===== src/rtl/csa_slice_seq_if.sv =====
// Operand, slice and result signals between the carry-select sequencer and its environment.
// The slave modport is the sequencer; the master modport is the operand source, slice and result sink.
interface csa_slice_seq_if #(
  parameter int WIDTH   = 8,
  parameter int NSLICES = 4
);
  localparam int IDXW = $clog2(NSLICES);

  logic                     in_valid;
  logic                     in_ready;
  logic [NSLICES*WIDTH-1:0] a;
  logic [NSLICES*WIDTH-1:0] b;
  logic                     c_in;
  logic [WIDTH-1:0]         slice_a;
  logic [WIDTH-1:0]         slice_b;
  logic [WIDTH-1:0]         slice_s0;
  logic [WIDTH-1:0]         slice_s1;
  logic                     slice_c0;
  logic                     slice_c1;
  logic [IDXW-1:0]          slice_idx;
  logic                     busy;
  logic                     out_valid;
  logic                     out_ready;
  logic [NSLICES*WIDTH-1:0] sum;
  logic                     c_out;

  modport slave (
    input  in_valid, a, b, c_in, slice_s0, slice_s1, slice_c0, slice_c1, out_ready,
    output in_ready, slice_a, slice_b, slice_idx, busy, out_valid, sum, c_out
  );

  modport master (
    output in_valid, a, b, c_in, slice_s0, slice_s1, slice_c0, slice_c1, out_ready,
    input  in_ready, slice_a, slice_b, slice_idx, busy, out_valid, sum, c_out
  );
endinterface


===== src/rtl/csa_slice_seq.sv =====
// Multi-cycle wide adder sequencer: feeds one chunk per cycle to an external dual-sum
// carry-select slice, picks the sum/carry with the registered running carry, and holds the result.
module csa_slice_seq #(
  parameter int WIDTH   = 8,
  parameter int NSLICES = 4
) (
  input  logic            clk,
  input  logic            rst_n,
  csa_slice_seq_if.slave  bus
);
  localparam int IDXW = $clog2(NSLICES);
  localparam int TOTW = NSLICES * WIDTH;
  localparam logic [IDXW-1:0] LAST_IDX = IDXW'(NSLICES - 1);

  typedef enum logic [1:0] {S_IDLE, S_RUN, S_DONE} state_t;

  state_t            state_q, state_d;
  logic [IDXW-1:0]   idx_q, idx_d;
  logic              carry_q, carry_d;
  logic [TOTW-1:0]   a_q, a_d;
  logic [TOTW-1:0]   b_q, b_d;
  logic [TOTW-1:0]   sum_q, sum_d;
  logic              c_out_q, c_out_d;
  logic [WIDTH-1:0]  sel_sum;
  logic              sel_carry;

  always_ff @(posedge clk or negedge rst_n) begin
    if (!rst_n) begin
      state_q <= S_IDLE;
      idx_q   <= '0;
      carry_q <= 1'b0;
      a_q     <= '0;
      b_q     <= '0;
      sum_q   <= '0;
      c_out_q <= 1'b0;
    end else begin
      state_q <= state_d;
      idx_q   <= idx_d;
      carry_q <= carry_d;
      a_q     <= a_d;
      b_q     <= b_d;
      sum_q   <= sum_d;
      c_out_q <= c_out_d;
    end
  end

  // Running carry selects between the two precomputed slice results.
  assign sel_sum   = carry_q ? bus.slice_s1 : bus.slice_s0;
  assign sel_carry = carry_q ? bus.slice_c1 : bus.slice_c0;

  always_comb begin
    state_d       = state_q;
    idx_d         = idx_q;
    carry_d       = carry_q;
    a_d           = a_q;
    b_d           = b_q;
    sum_d         = sum_q;
    c_out_d       = c_out_q;
    bus.in_ready  = 1'b0;
    bus.busy      = 1'b0;
    bus.out_valid = 1'b0;
    bus.slice_a   = '0;
    bus.slice_b   = '0;
    bus.slice_idx = '0;

    case (state_q)
      S_IDLE: begin
        bus.in_ready = 1'b1;
        if (bus.in_valid) begin
          a_d     = bus.a;
          b_d     = bus.b;
          carry_d = bus.c_in;
          idx_d   = '0;
          state_d = S_RUN;
        end
      end
      S_RUN: begin
        bus.busy      = 1'b1;
        bus.slice_a   = a_q[idx_q*WIDTH +: WIDTH];
        bus.slice_b   = b_q[idx_q*WIDTH +: WIDTH];
        bus.slice_idx = idx_q;
        sum_d[idx_q*WIDTH +: WIDTH] = sel_sum;
        carry_d = sel_carry;
        if (idx_q == LAST_IDX) begin
          c_out_d = sel_carry;
          state_d = S_DONE;
        end else begin
          idx_d = idx_q + IDXW'(1);
        end
      end
      S_DONE: begin
        bus.out_valid = 1'b1;
        if (bus.out_ready) state_d = S_IDLE;
      end
      default: state_d = S_IDLE;
    endcase
  end

  assign bus.sum   = sum_q;
  assign bus.c_out = c_out_q;
endmodule


===== src/flat_wrapper.sv =====
// flat-port wrapper written by rule: the top's interface ports become plain ports
module csa_slice_seq_flat 
#(
  parameter int WIDTH   = 8,
  parameter int NSLICES = 4
)
  (clk, rst_n, bus_in_valid, bus_a, bus_b, bus_c_in, bus_slice_s0, bus_slice_s1, bus_slice_c0, bus_slice_c1, bus_out_ready, bus_in_ready, bus_slice_a, bus_slice_b, bus_slice_idx, bus_busy, bus_out_valid, bus_sum, bus_c_out);
  csa_slice_seq_if #(.WIDTH(WIDTH), .NSLICES(NSLICES)) bus_i ();
  input  logic clk;
  input  logic rst_n;
  input wire logic [$bits(bus_i.in_valid)-1:0] bus_in_valid;
  input wire logic [$bits(bus_i.a)-1:0] bus_a;
  input wire logic [$bits(bus_i.b)-1:0] bus_b;
  input wire logic [$bits(bus_i.c_in)-1:0] bus_c_in;
  input wire logic [$bits(bus_i.slice_s0)-1:0] bus_slice_s0;
  input wire logic [$bits(bus_i.slice_s1)-1:0] bus_slice_s1;
  input wire logic [$bits(bus_i.slice_c0)-1:0] bus_slice_c0;
  input wire logic [$bits(bus_i.slice_c1)-1:0] bus_slice_c1;
  input wire logic [$bits(bus_i.out_ready)-1:0] bus_out_ready;
  output wire logic [$bits(bus_i.in_ready)-1:0] bus_in_ready;
  output wire logic [$bits(bus_i.slice_a)-1:0] bus_slice_a;
  output wire logic [$bits(bus_i.slice_b)-1:0] bus_slice_b;
  output wire logic [$bits(bus_i.slice_idx)-1:0] bus_slice_idx;
  output wire logic [$bits(bus_i.busy)-1:0] bus_busy;
  output wire logic [$bits(bus_i.out_valid)-1:0] bus_out_valid;
  output wire logic [$bits(bus_i.sum)-1:0] bus_sum;
  output wire logic [$bits(bus_i.c_out)-1:0] bus_c_out;
  assign bus_i.in_valid = bus_in_valid;
  assign bus_i.a = bus_a;
  assign bus_i.b = bus_b;
  assign bus_i.c_in = bus_c_in;
  assign bus_i.slice_s0 = bus_slice_s0;
  assign bus_i.slice_s1 = bus_slice_s1;
  assign bus_i.slice_c0 = bus_slice_c0;
  assign bus_i.slice_c1 = bus_slice_c1;
  assign bus_i.out_ready = bus_out_ready;
  assign bus_in_ready = bus_i.in_ready;
  assign bus_slice_a = bus_i.slice_a;
  assign bus_slice_b = bus_i.slice_b;
  assign bus_slice_idx = bus_i.slice_idx;
  assign bus_busy = bus_i.busy;
  assign bus_out_valid = bus_i.out_valid;
  assign bus_sum = bus_i.sum;
  assign bus_c_out = bus_i.c_out;
  csa_slice_seq #(.WIDTH(WIDTH), .NSLICES(NSLICES)) u_core (.clk(clk), .rst_n(rst_n), .bus(bus_i));
endmodule

===== config.mk =====
export PLATFORM = ihp-sg13g2
export DESIGN_NAME = csa_slice_seq_flat
export DESIGN_NICKNAME = d
export VERILOG_FILES = /design/src/rtl/csa_slice_seq_if.sv /design/src/rtl/csa_slice_seq.sv /design/src/flat_wrapper.sv
export SDC_FILE = /design/constraint.sdc
export NUM_CORES = 1
export LEC_CHECK = 0
export BUFFER_PORTS_ARGS = -buffer_cell sg13g2_buf_2
export CORE_MARGIN = 20
export CORE_UTILIZATION = 50
export DETAILED_ROUTE_END_ITERATION = 7
export PLACE_DENSITY = 0.77
export SLEW_MARGIN = 30
export SYNTH_ARGS = -nofsm -noshare
export SYNTH_HDL_FRONTEND = slang
export SYNTH_SLANG_ARGS = --single-unit

===== constraint.sdc =====
create_clock -name clk -period 2.8 [get_ports clk]
set_input_delay 0.42 -clock clk [delete_from_list [all_inputs] [get_ports clk]]
set_output_delay 0.42 -clock clk [all_outputs]
set_load 0.1 [all_outputs]

==> results of run 1 <==
## registers in the layout, summed over array words and instances, names as in the netlist
register          cells
u_core.idx_q          2
u_core.b_q           32
u_core.bus.sum       32
u_core.state_q        2
u_core.carry_q        1
u_core.bus.c_out      1
u_core.a_q           32
## routing by layer
metal / global-route usage [%] / wire length (um) / vias to the layer above
Metal5: 0 / 0 / -
Metal2: 17.0 / 7620 / 1247
Metal3: 12.8 / 7540 / 6
Metal4: 0 / 21 / 0
Metal1: - / - / 1505
## how the worst max path moves through the flow
stage,startpoint,end
after floorplan,u_core.state_q[1],bus_slice_a[5]
after global placement,u_core.idx_q[0],bus_slice_a[7]
after detailed placement,u_core.idx_q[0],bus_slice_a[7]
after CTS,u_core.idx_q[0],bus_slice_a[7]
after global routing,u_core.idx_q[0],bus_slice_a[7]
final,u_core.idx_q[0],bus_slice_a[7]
## critical path: stages (launching register included)
cell,delay [ps]
sg13g2_dfrbpq_1,260
sg13g2_buf_1,230
sg13g2_buf_1,250
sg13g2_mux4_1,280
sg13g2_and2_1,80
sg13g2_buf_2,190
## cell type report
class / instances / area share [%]
Timing Repair Buffer: 180 / 15.8
Inverter: 4 / 0.219
Clock buffer: 17 / 3.94
Clock inverter: 10 / 0.547
Multi-Input combinational cell: 159 / 29.3
Sequential cell: 102 / 50.2
## synth_stat cells
| cell type | count |
|---|---|
| sg13g2_mux2_1 | 107 |
| sg13g2_dfrbpq_1 | 102 |
| sg13g2_and2_1 | 18 |
| sg13g2_mux4_1 | 16 |
| sg13g2_buf_4 | 7 |
| sg13g2_buf_2 | 6 |
| sg13g2_inv_1 | 4 |
| sg13g2_and3_1 | 2 |
| sg13g2_buf_8 | 2 |
| sg13g2_nand2b_1 | 2 |
| sg13g2_nor2_1 | 2 |
| sg13g2_nor2b_1 | 2 |
| sg13g2_nor3_2 | 2 |
| sg13g2_o21ai_1 | 2 |
| sg13g2_a21o_1 | 1 |
| sg13g2_a221oi_1 | 1 |
| sg13g2_a22oi_1 | 1 |
| sg13g2_buf_1 | 1 |
| sg13g2_buf_16 | 1 |
| sg13g2_nand2_1 | 1 |
| sg13g2_nand2b_2 | 1 |
| sg13g2_nor2_2 | 1 |
## where the power goes
group,internal (mW),switching (mW),total (mW)
clock,0.442,0.350,0.793
combinational,1.23,2.20,3.43
sequential,2.99,0.266,3.26
## logic make-up (layout without fill, tap and decap cells)
family / Yosys count / count (layout) / share of synthesized area [%]
AO/OA/AOI/OAI: 5 / 5 / 0.687
AND/OR/NAND/NOR: 31 / 31 / 3.72
buffers and inverters: 21 / 211 / 3.39
multiplexers: 123 / 123 / 31.2
flip-flops: 102 / 102 / 61.0
==> results summary, run 1 <==
The highest fanout seen on the critical path is 8. The synthesized design contains 102 register bits. The synthesis warning total is 1. The row count came out at 33.

The number of detailed-route iterations in the first pass is 4. The share of the synthesized area in the top cell type is 61.0%. The sink count of the clock tree is 102. The number of vias per cell came out at 5.84. The leftover overflow at the end of global routing is 0.

The post-CTS resize count came out at 0. Max-cap violations in this run came to 0. The number of tap cells added at floorplan is 0. The pin count of the biggest net entering global routing is 17.

The share of synthesized area occupied by flip-flops and latches came out at 61.0%. The path depth of the worst reg2reg path is 6. The post-synthesis to final-layout area growth came out at 21.5%. After layout, the minimum clock period comes to 2060 ps. The number of max-slew violations in the final report came out at 0. TritonCTS built the clock tree.

The number of routed nets with antenna violations came out at 0. The final critical path takes up 73.5% of the cycle. The number of global-route vias before repair was 3181. The analysis attributes to cell leakage a power of 455 nW. Summed over all instances, the cell type with the most area after synthesis is sg13g2_dfrbpq_1. The max-fanout violation count was 1. The routed wirelength normalized by instance count is 32.2 um. The number of hold-slack violations in the final timing report is 0. At the later pin of the worst-skew pair, clock insertion delay measures 340 ps.

The final setup skew came out at 2.21 ps. The flip-flop and latch area is 5000 um^2. The worst setup path is of the register to primary output kind. The origin of the worst min-delay path is bus_b[2].

The final reports fail on max-fanout violations. The library cell used most frequently in the layout, excluding fill and tap cells, is sg13g2_buf_2. The total placed cells including tap cells came out at 445. After synthesis, the cell types taking the most area are sg13g2_dfrbpq_1 (61%), sg13g2_mux2_1 (24%), sg13g2_mux4_1 (7.4%).

The measured slew at the worst slew-check pin is 445 ps. The worst setup path is captured at a primary output. The top-level I/O count came out at 141. The post-synthesis area per instance came out at 29.0 um^2.

The register clock-pin slew on the reported worst setup and hold paths is 40 ps. The number of inserted diodes came out at 0. The congestion estimate from routability-driven global placement came to 0.574.

The worst-case setup slack after placement is 1090 ps. The post-CTS setup buffer count is 0. The library cells used most frequently in the layout, excluding fill and tap cells, are sg13g2_buf_2 (140), sg13g2_mux2_1 (107), sg13g2_dfrbpq_1 (102). The number of cells on the worst hold path is 2.

The HPWL reported at the end of detailed placement came out at 12400 um. The core region area is 15900 um^2. Input and output buffers added on the ports amount to 140.

The register-to-register setup slack is 1220 ps. Static timing analysis puts the maximum clock frequency at 0.486 GHz. Setup repair after global routing left no endpoint under its margin. STA classifies the critical path startpoint as a register. The area occupied by multi-input gates is 2910 um^2. The H-tree depth is 4. The fraction of final layout cells sized beyond drive strength 1 came out at 34.3%. The worst hold path terminates at u_core.b_q[2].

The x dimension of the die came out at 168 um. The sum of internal, switching and leakage power is 7.48 mW. The summed negative setup slack over all endpoints is 0 ps. The total number of vias is 2758. Clock tree synthesis selected as its root buffer the cell sg13g2_buf_4. The highest ir drop seen on vdd is 7.17 mV.

The post-route non-filler standard cell count is 472. The tightest min-delay check is of the input port to register type. The final routed wirelength across all metal layers came out at 15200 um.

The cell count after synthesis came out at 282. The worst path meets setup with 741 ps of slack. The required time at the worst-slack endpoint is 2380 ps. The die height is 168 um. Setup violations remaining at the end of the flow were counted as 0. The cell area after placement is 9500 um^2.

The number of buffers created by CTS came out at 17. Data on the critical path arrives at its endpoint at 1640 ps. The post-route standard cell area excluding fillers is 9940 um^2. The longest clock path from root to sink contains 2 buffers.

The final standard cell utilization of the core came out at 62.4%. In this run the critical register-to-register path is captured at u_core.bus.sum[24]. The initial antenna violation count came to 0. The synthesized cell area is 8190 um^2. Global routing used 7.34% of the available tracks. After the last flow step, the layout net total stands at 551. When the netlist entered floorplanning its net count stood at 369.

Buffers inserted to repair hold after CTS numbered 0. The full die area is 28200 um^2. The relative slew slack came out at 82.2%. Power spread over the standard cell area amounts to 752 nW/um^2. For this configuration, the core starts out at a cell density of 51.4%. The run finished, with violations left. In the routed design, unresolved DRC markers number 0. The distinct cell type count after synthesis is 22. In this run the critical register-to-register path is launched from u_core.state_q[1]. The global-route wire length before repair is 22800 um. The worst hold margin is 272 ps. The count of routing violations after the opening detailed-route iteration came out at 65. The fill cell total of the finished layout is 729.
Power figures use the tool's default switching activity.
==> run 2: changes to the inputs <==
--- a/config.mk
+++ b/config.mk
@@ -7,9 +7,9 @@
 export LEC_CHECK = 0
 export BUFFER_PORTS_ARGS = -buffer_cell sg13g2_buf_2
 export CORE_MARGIN = 20
-export CORE_UTILIZATION = 50
+export CORE_UTILIZATION = 47
 export DETAILED_ROUTE_END_ITERATION = 7
-export PLACE_DENSITY = 0.77
+export PLACE_DENSITY = 0.75
 export SLEW_MARGIN = 30
 export SYNTH_ARGS = -nofsm -noshare
 export SYNTH_HDL_FRONTEND = slang
==> constraint.sdc (replaced) <==
create_clock -name clk -period 1.6 [get_ports clk]
set_input_delay 0.24 -clock clk [delete_from_list [all_inputs] [get_ports clk]]
set_output_delay 0.24 -clock clk [all_outputs]
set_load 0.1 [all_outputs]
==> results summary, run 2 (same netlist as run 1, synthesis figures left out) <==
The count of endpoints failing setup in the final report is 0. The time the worst path needs with I/O delays and setup came out at 1520 ps. The highest ir drop seen on vdd is 10.7 mV. Tap insertion was completed with 0 tapcells. Leaving out fill and tap cells, the most frequent cells in the layout are sg13g2_buf_2 (135), sg13g2_mux2_1 (107), sg13g2_dfrbpq_1 (102).

The worst hold margin came out at 95.4 ps. The post-synthesis to final-layout area growth is 26.8%. Headroom to the max-slew limit came out at 82.5%. Buffers inserted during clock tree synthesis total 17. The power density over cell area came out at 1340 nW/um^2. The number of inserted diodes came out at 0. The maximum clock path buffer count came out at 2. The number of hold-slack violations in the final timing report came out at 0. In the routed design, unresolved DRC markers number 0. The register-to-register setup slack came out at 390 ps. The total area inside the core boundary comes to 16900 um^2. The count of nets left with antenna violations once routing finished came out at 0. The max-fanout violation count is 1. The initial antenna violation count came to 0. The die height is 172 um. The pin count of the biggest net entering global routing came out at 17.

The sink count of the clock tree came out at 102. The x dimension of the die is 172 um. In the final layout, the share of cells above drive strength 1 is 36.9%. STA classifies the critical path endpoint as a primary output. The global-route wire length before repair came out at 23600 um. The number of max-slew violations in the final report is 0. The count of routing violations after the opening detailed-route iteration is 105. Cells fill 61.4% of the core in the end.

Global routing consumed, over all layers together, 7.29% of the routing resources. The clock latency on the worst-skew pair is 340 ps. Setup repair after global routing left no endpoint under its margin.

The worst setup path is of the register to primary output kind. The number of hold-repair buffers added at the cts stage came out at 0. The row count came out at 34. The net count of the finished layout is 556. For this block, the routed nets add up to 16000 um of wire. Data arrives at the worst endpoint at 1280 ps. The master cell of the clock root buffer is sg13g2_buf_4. The required time at the worst-slack endpoint is 1360 ps. 141 I/O pins were placed. The run finished, with violations left. The HPWL reported at the end of detailed placement is 13100 um. The upper clock frequency limit is 0.657 GHz.

The number of detailed-route iterations in the first pass came out at 4. The number of vias per cell is 5.88. The summed negative setup slack over all endpoints came out at 0 ps. The number of global-route vias before repair is 3225. TritonCTS built the clock tree. The library cell used most frequently in the layout, excluding fill and tap cells, is sg13g2_buf_2. STA classifies the critical path startpoint as a register. The routability-driven placement congestion ratio came out at 0.540. After clock tree synthesis, the clock-pin slew on the worst setup and hold paths is 40 ps.

The leftover overflow at the end of global routing is 0. The worst min-delay path category is input port to register. In this run the tool buffered the top-level ports with 140 buffer cells.

The die covers 29600 um^2. The measured slew at the worst slew-check pin came out at 438 ps. In this run the worst path has a maximum fanout of 7. The share of the clock period used by the worst path after layout came out at 95.1%. The final reports fail on max-fanout violations. The post-CTS setup buffer count came out at 0. On the final layout, the worst clock skew is 3.08 ps.

The initial utilization of the core area, before any placement, comes to 48.4%. Max-cap violations in this run came to 0. The routed wirelength normalized by instance count came out at 33.5 um. Summing over every cut layer, the via total after detailed routing is 2805. The H-tree depth came out at 4. For this design the static power due to leakage is 503 nW.
[run 2: changes by cell type in the layout (fill, tap and decap cells not counted), sizes merged]
cell	previous run	this run
buf	197	202
[run 2: what timing repair did]
item | CTS | global route
cloned | 0 | 0
gates resized for setup | 7 | 8
setup endpoints to repair | 10 | 17
[run 2: layout make-up]
cell class / instances / area [um^2]
clock buffers: 17 / 392
clock inverters: 10 / 54.4
fillers: 785 / 6520
inverters: 4 / 23.6
multi-input cells: 159 / 2910
flip-flops and latches: 102 / 5000
repair buffers: 185 / 2000
[run 2: worst paths after layout]
kind | from | to | cells after the start
max in group asynchronous | rst_n | u_core.a_q[13] | 3
max reg2reg | u_core.state_q[1] | u_core.bus.sum[9] | 5
max | u_core.idx_q[0] | bus_slice_a[7] | 4
min | bus_a[24] | u_core.a_q[24] | 2
min reg2reg | u_core.bus.sum[5] | u_core.bus.sum[5] | 1
min in group asynchronous | rst_n | u_core.b_q[8] | 1
[run 2: through the flow]
step / std cells / total power [mW] / area (um^2) / setup WS [ps]
2_1_floorplan: 282 / 10.7 / 8190 / 169
3_3_place_gp: 450 / 12.4 / 9880 / 360
3_5_place_dp: 450 / 12.5 / 9880 / 340
4_1_cts: 477 / 13.9 / 10400 / 2.43
5_1_grt: 477 / 14.3 / 10400 / 7.33
6_report: 477 / 13.9 / 10400 / 78.6
[run 2: power breakdown]
group / switching, mW / internal (mW)
Combinational: 3.99 / 2.79
Clock: 0.612 / 0.773
Sequential: 0.459 / 5.23
Total: 5.06 / 8.80
[run 2: worst max-delay path: stages, from the launching register on]
cell,delay (ps)
sg13g2_dfrbpq_1,230
sg13g2_buf_2,210
sg13g2_mux4_1,280
sg13g2_and2_1,90
sg13g2_buf_4,130
[run 2: per-layer routing]
layer / vias up / wire length (um) / part of all wire, % / global-route usage (%)
Metal5: - / 0 / 0 / 0
Metal4: 0 / 89 / 0.56 / 0
Metal3: 13 / 7590 / 47 / 12.4
Metal2: 1290 / 8320 / 52 / 17.3
Metal1: 1502 / - / - / -
==> run 3: changes to the inputs <==
--- a/config.mk
+++ b/config.mk
@@ -5,11 +5,12 @@
 export SDC_FILE = /design/constraint.sdc
 export NUM_CORES = 1
 export LEC_CHECK = 0
-export BUFFER_PORTS_ARGS = -buffer_cell sg13g2_buf_2
+export BUFFER_PORTS_ARGS = -buffer_cell sg13g2_buf_1
 export CORE_MARGIN = 20
 export CORE_UTILIZATION = 47
 export DETAILED_ROUTE_END_ITERATION = 7
-export PLACE_DENSITY = 0.75
+export PLACE_DENSITY = 0.78
+export RECOVER_POWER = 100
 export SLEW_MARGIN = 30
 export SYNTH_ARGS = -nofsm -noshare
 export SYNTH_HDL_FRONTEND = slang
==> results summary, run 3 (same netlist as run 1, synthesis figures left out) <==
The number of nets in the finished design is 557. The measured slew at the worst slew-check pin is 463 ps. The total number of vias is 2829. The x dimension of the die is 172 um.

The relative slew slack came out at 81.5%. The detail route stage leaves a number of antenna-violating nets equal to 0. The die is 172 um tall.

The flow ran to the end, but the final reports show violations. The post-route Metal2 wirelength came out at 8660 um. In the layout the commonest cells are sg13g2_buf_1 (161), sg13g2_mux2_1 (107), sg13g2_dfrbpq_1 (102). The first global-routing pass estimated 24200 um of wire.

The area occupied by multi-input gates came out at 2900 um^2. The total leakage power is 511 nW. For the worst setup path, the data required time is 1360 ps. The fill cell total of the finished layout is 808. The power density over cell area came out at 1350 nW/um^2.

The TritonCTS clock tree is done. The number of buffers created by CTS is 17. Post-CTS timing repair inserted 0 buffers for setup. The final setup skew came out at 2.94 ps.

The worst setup path is launched from a register. The number of tap cells added at floorplan is 0. The register clock-pin slew on the reported worst setup and hold paths came out at 40 ps. Wire segments on Metal4 add up to 116 um in the final route. For this design the top-level I/O count stands at 141. The routability-driven placement congestion ratio is 0.546. The category of the worst setup path capture point is a primary output.

The maximum clock path buffer count is 2. The leftover overflow at the end of global routing is 0. The number of max-slew violations in the final report is 0. The number of global-route vias before repair came out at 3287.

The full die area came out at 29600 um^2. In this run the critical register-to-register path is captured at u_core.bus.sum[17]. The number of vias per cell came out at 5.92. The data arrival time of the critical path is 1250 ps. The fraction of final layout cells sized beyond drive strength 1 is 9.41%. For this run, design rule violations remaining after detail routing come to 0. The time the worst path needs with I/O delays and setup came out at 1490 ps. The source of the worst register-to-register timing path is u_core.idx_q[1].

Once the floorplan was initialized, standard cells occupied 48.4% of the core. The detailed-routed wire length on Metal3 came out at 7470 um. Entering global routing, the biggest net connects 17 pins. The clock latency on the worst-skew pair came out at 330 ps. The post-route non-filler standard cell count is 478. The highest fanout seen on the critical path is 8. The max-fanout violation count is 1. The HPWL reported at the end of detailed placement came out at 13300 um.

The final reports fail on max-fanout violations. The startpoint identified for the worst hold timing path is bus_b[13]. The register-to-register setup slack is 340 ps. The port buffer count came out at 140. Clock tree synthesis selected as its root buffer the cell sg13g2_buf_4. 0 antenna diodes ended up in the layout. The worst hold path belongs to the class input port to register. The row count is 34. The share of the clock period used by the worst path after layout is 93.4%. Setup violations remaining at the end of the flow were counted as 0.

The number of placed instances, taps included, is 451. Global routing consumed, over all layers together, 7.51% of the routing resources. The count of routing violations after the opening detailed-route iteration came out at 100.

The post-synthesis to final-layout area growth came out at 22.5%. IR analysis of the VDD net gives a maximum drop of 12.3 mV. The final standard cell utilization of the core is 59.3%.

The number of cells on the worst hold path came out at 2. The sink count of the clock tree is 102. By startpoint and endpoint, the worst setup path is classified as register to primary output. The initial antenna violation count is 0. The path depth of the worst reg2reg path came out at 5.

The routed wirelength normalized by instance count came out at 34.0 um. Timing would allow up to 0.669 GHz. Across the run, the number of max-cap violations was 0. The most common cell after layout, fill and taps aside is sg13g2_buf_1. The H-tree depth came out at 4.

In the final layout, flip-flops and latches occupy 5000 um^2. The number of detailed-route iterations in the first pass came out at 4. The final routed wirelength across all metal layers came out at 16200 um. The number of hold-slack violations in the final timing report is 0. The hold-critical path endpoint is u_core.b_q[13]. The core region area is 16900 um^2.
## run 3: cell types whose count changed in the layout (fill, tap and decap cells not counted), sizes merged
cell | previous run | this run
buf | 202 | 203
## run 3: cell type report
class | count | area share, %
Sequential cell | 102 | 49.8
Multi-Input combinational cell | 159 | 28.9
Timing Repair Buffer | 186 | 16.6
Clock buffer | 17 | 3.91
Clock inverter | 10 | 0.543
Inverter | 4 | 0.235
## run 3: through the flow
| stage | worst slack (ps) | hold WS, ps | power [mW] | TNS [ps] | instance area (um^2) |
|---|---|---|---|---|---|
| 6_report | 106 | 94.6 | 13.6 | 0 | 10000 |
| 3_5_place_dp | 369 | 308 | 12.3 | 0 | 9600 |
| 2_1_floorplan | 169 | 299 | 10.7 | 0 | 8190 |
| 4_1_cts | 5.22 | 76.4 | 13.7 | 0 | 10000 |
| 3_3_place_gp | 385 | 308 | 12.2 | 0 | 9600 |
| 5_1_grt | -0.141 | 64.1 | 14.1 | -0.141 | 10000 |
## run 3: metal layers
| layer | global-route usage (%) | vias to the layer above | part of all wire (%) |
|---|---|---|---|
| Metal1 | - | 1503 | - |
| Metal2 | 18.7 | 1308 | 53 |
| Metal3 | 12.0 | 18 | 46 |
| Metal4 | 0 | 0 | 0.71 |
| Metal5 | 0 | - | 0 |
## run 3: power breakdown
| group | internal [mW] | switching, mW |
|---|---|---|
| clock | 0.773 | 0.628 |
| combinational | 2.50 | 3.97 |
| sequential | 5.23 | 0.468 |
## run 3: critical path, stage by stage (launching register included)
cell and delay [ps]:
sg13g2_dfrbpq_1 200, sg13g2_buf_4 170, sg13g2_buf_1 170, sg13g2_mux4_1 170
sg13g2_and2_1 100, sg13g2_buf_8 110
## run 3: worst max path at each step
stage | from | to | slack (ps) | cells after the start
final | u_core.idx_q[1] | bus_slice_b[7] | 110 | 5
after global routing | u_core.idx_q[1] | bus_slice_b[7] | -0.1 | 5
after CTS | u_core.state_q[1] | bus_slice_b[2] | 5 | 5
after detailed placement | u_core.idx_q[1] | u_core.bus.sum[17] | 370 | 5
after global placement | u_core.state_q[1] | bus_slice_b[2] | 380 | 5
after floorplan | u_core.state_q[1] | bus_slice_a[5] | 170 | 5
## run 3: timing repair
| item | 4_1_cts | 5_1_grt |
|---|---|---|
| setup endpoints to repair | 0 | 17 |
| resized for setup | 0 | 7 |
| hold buffers | 0 | 0 |
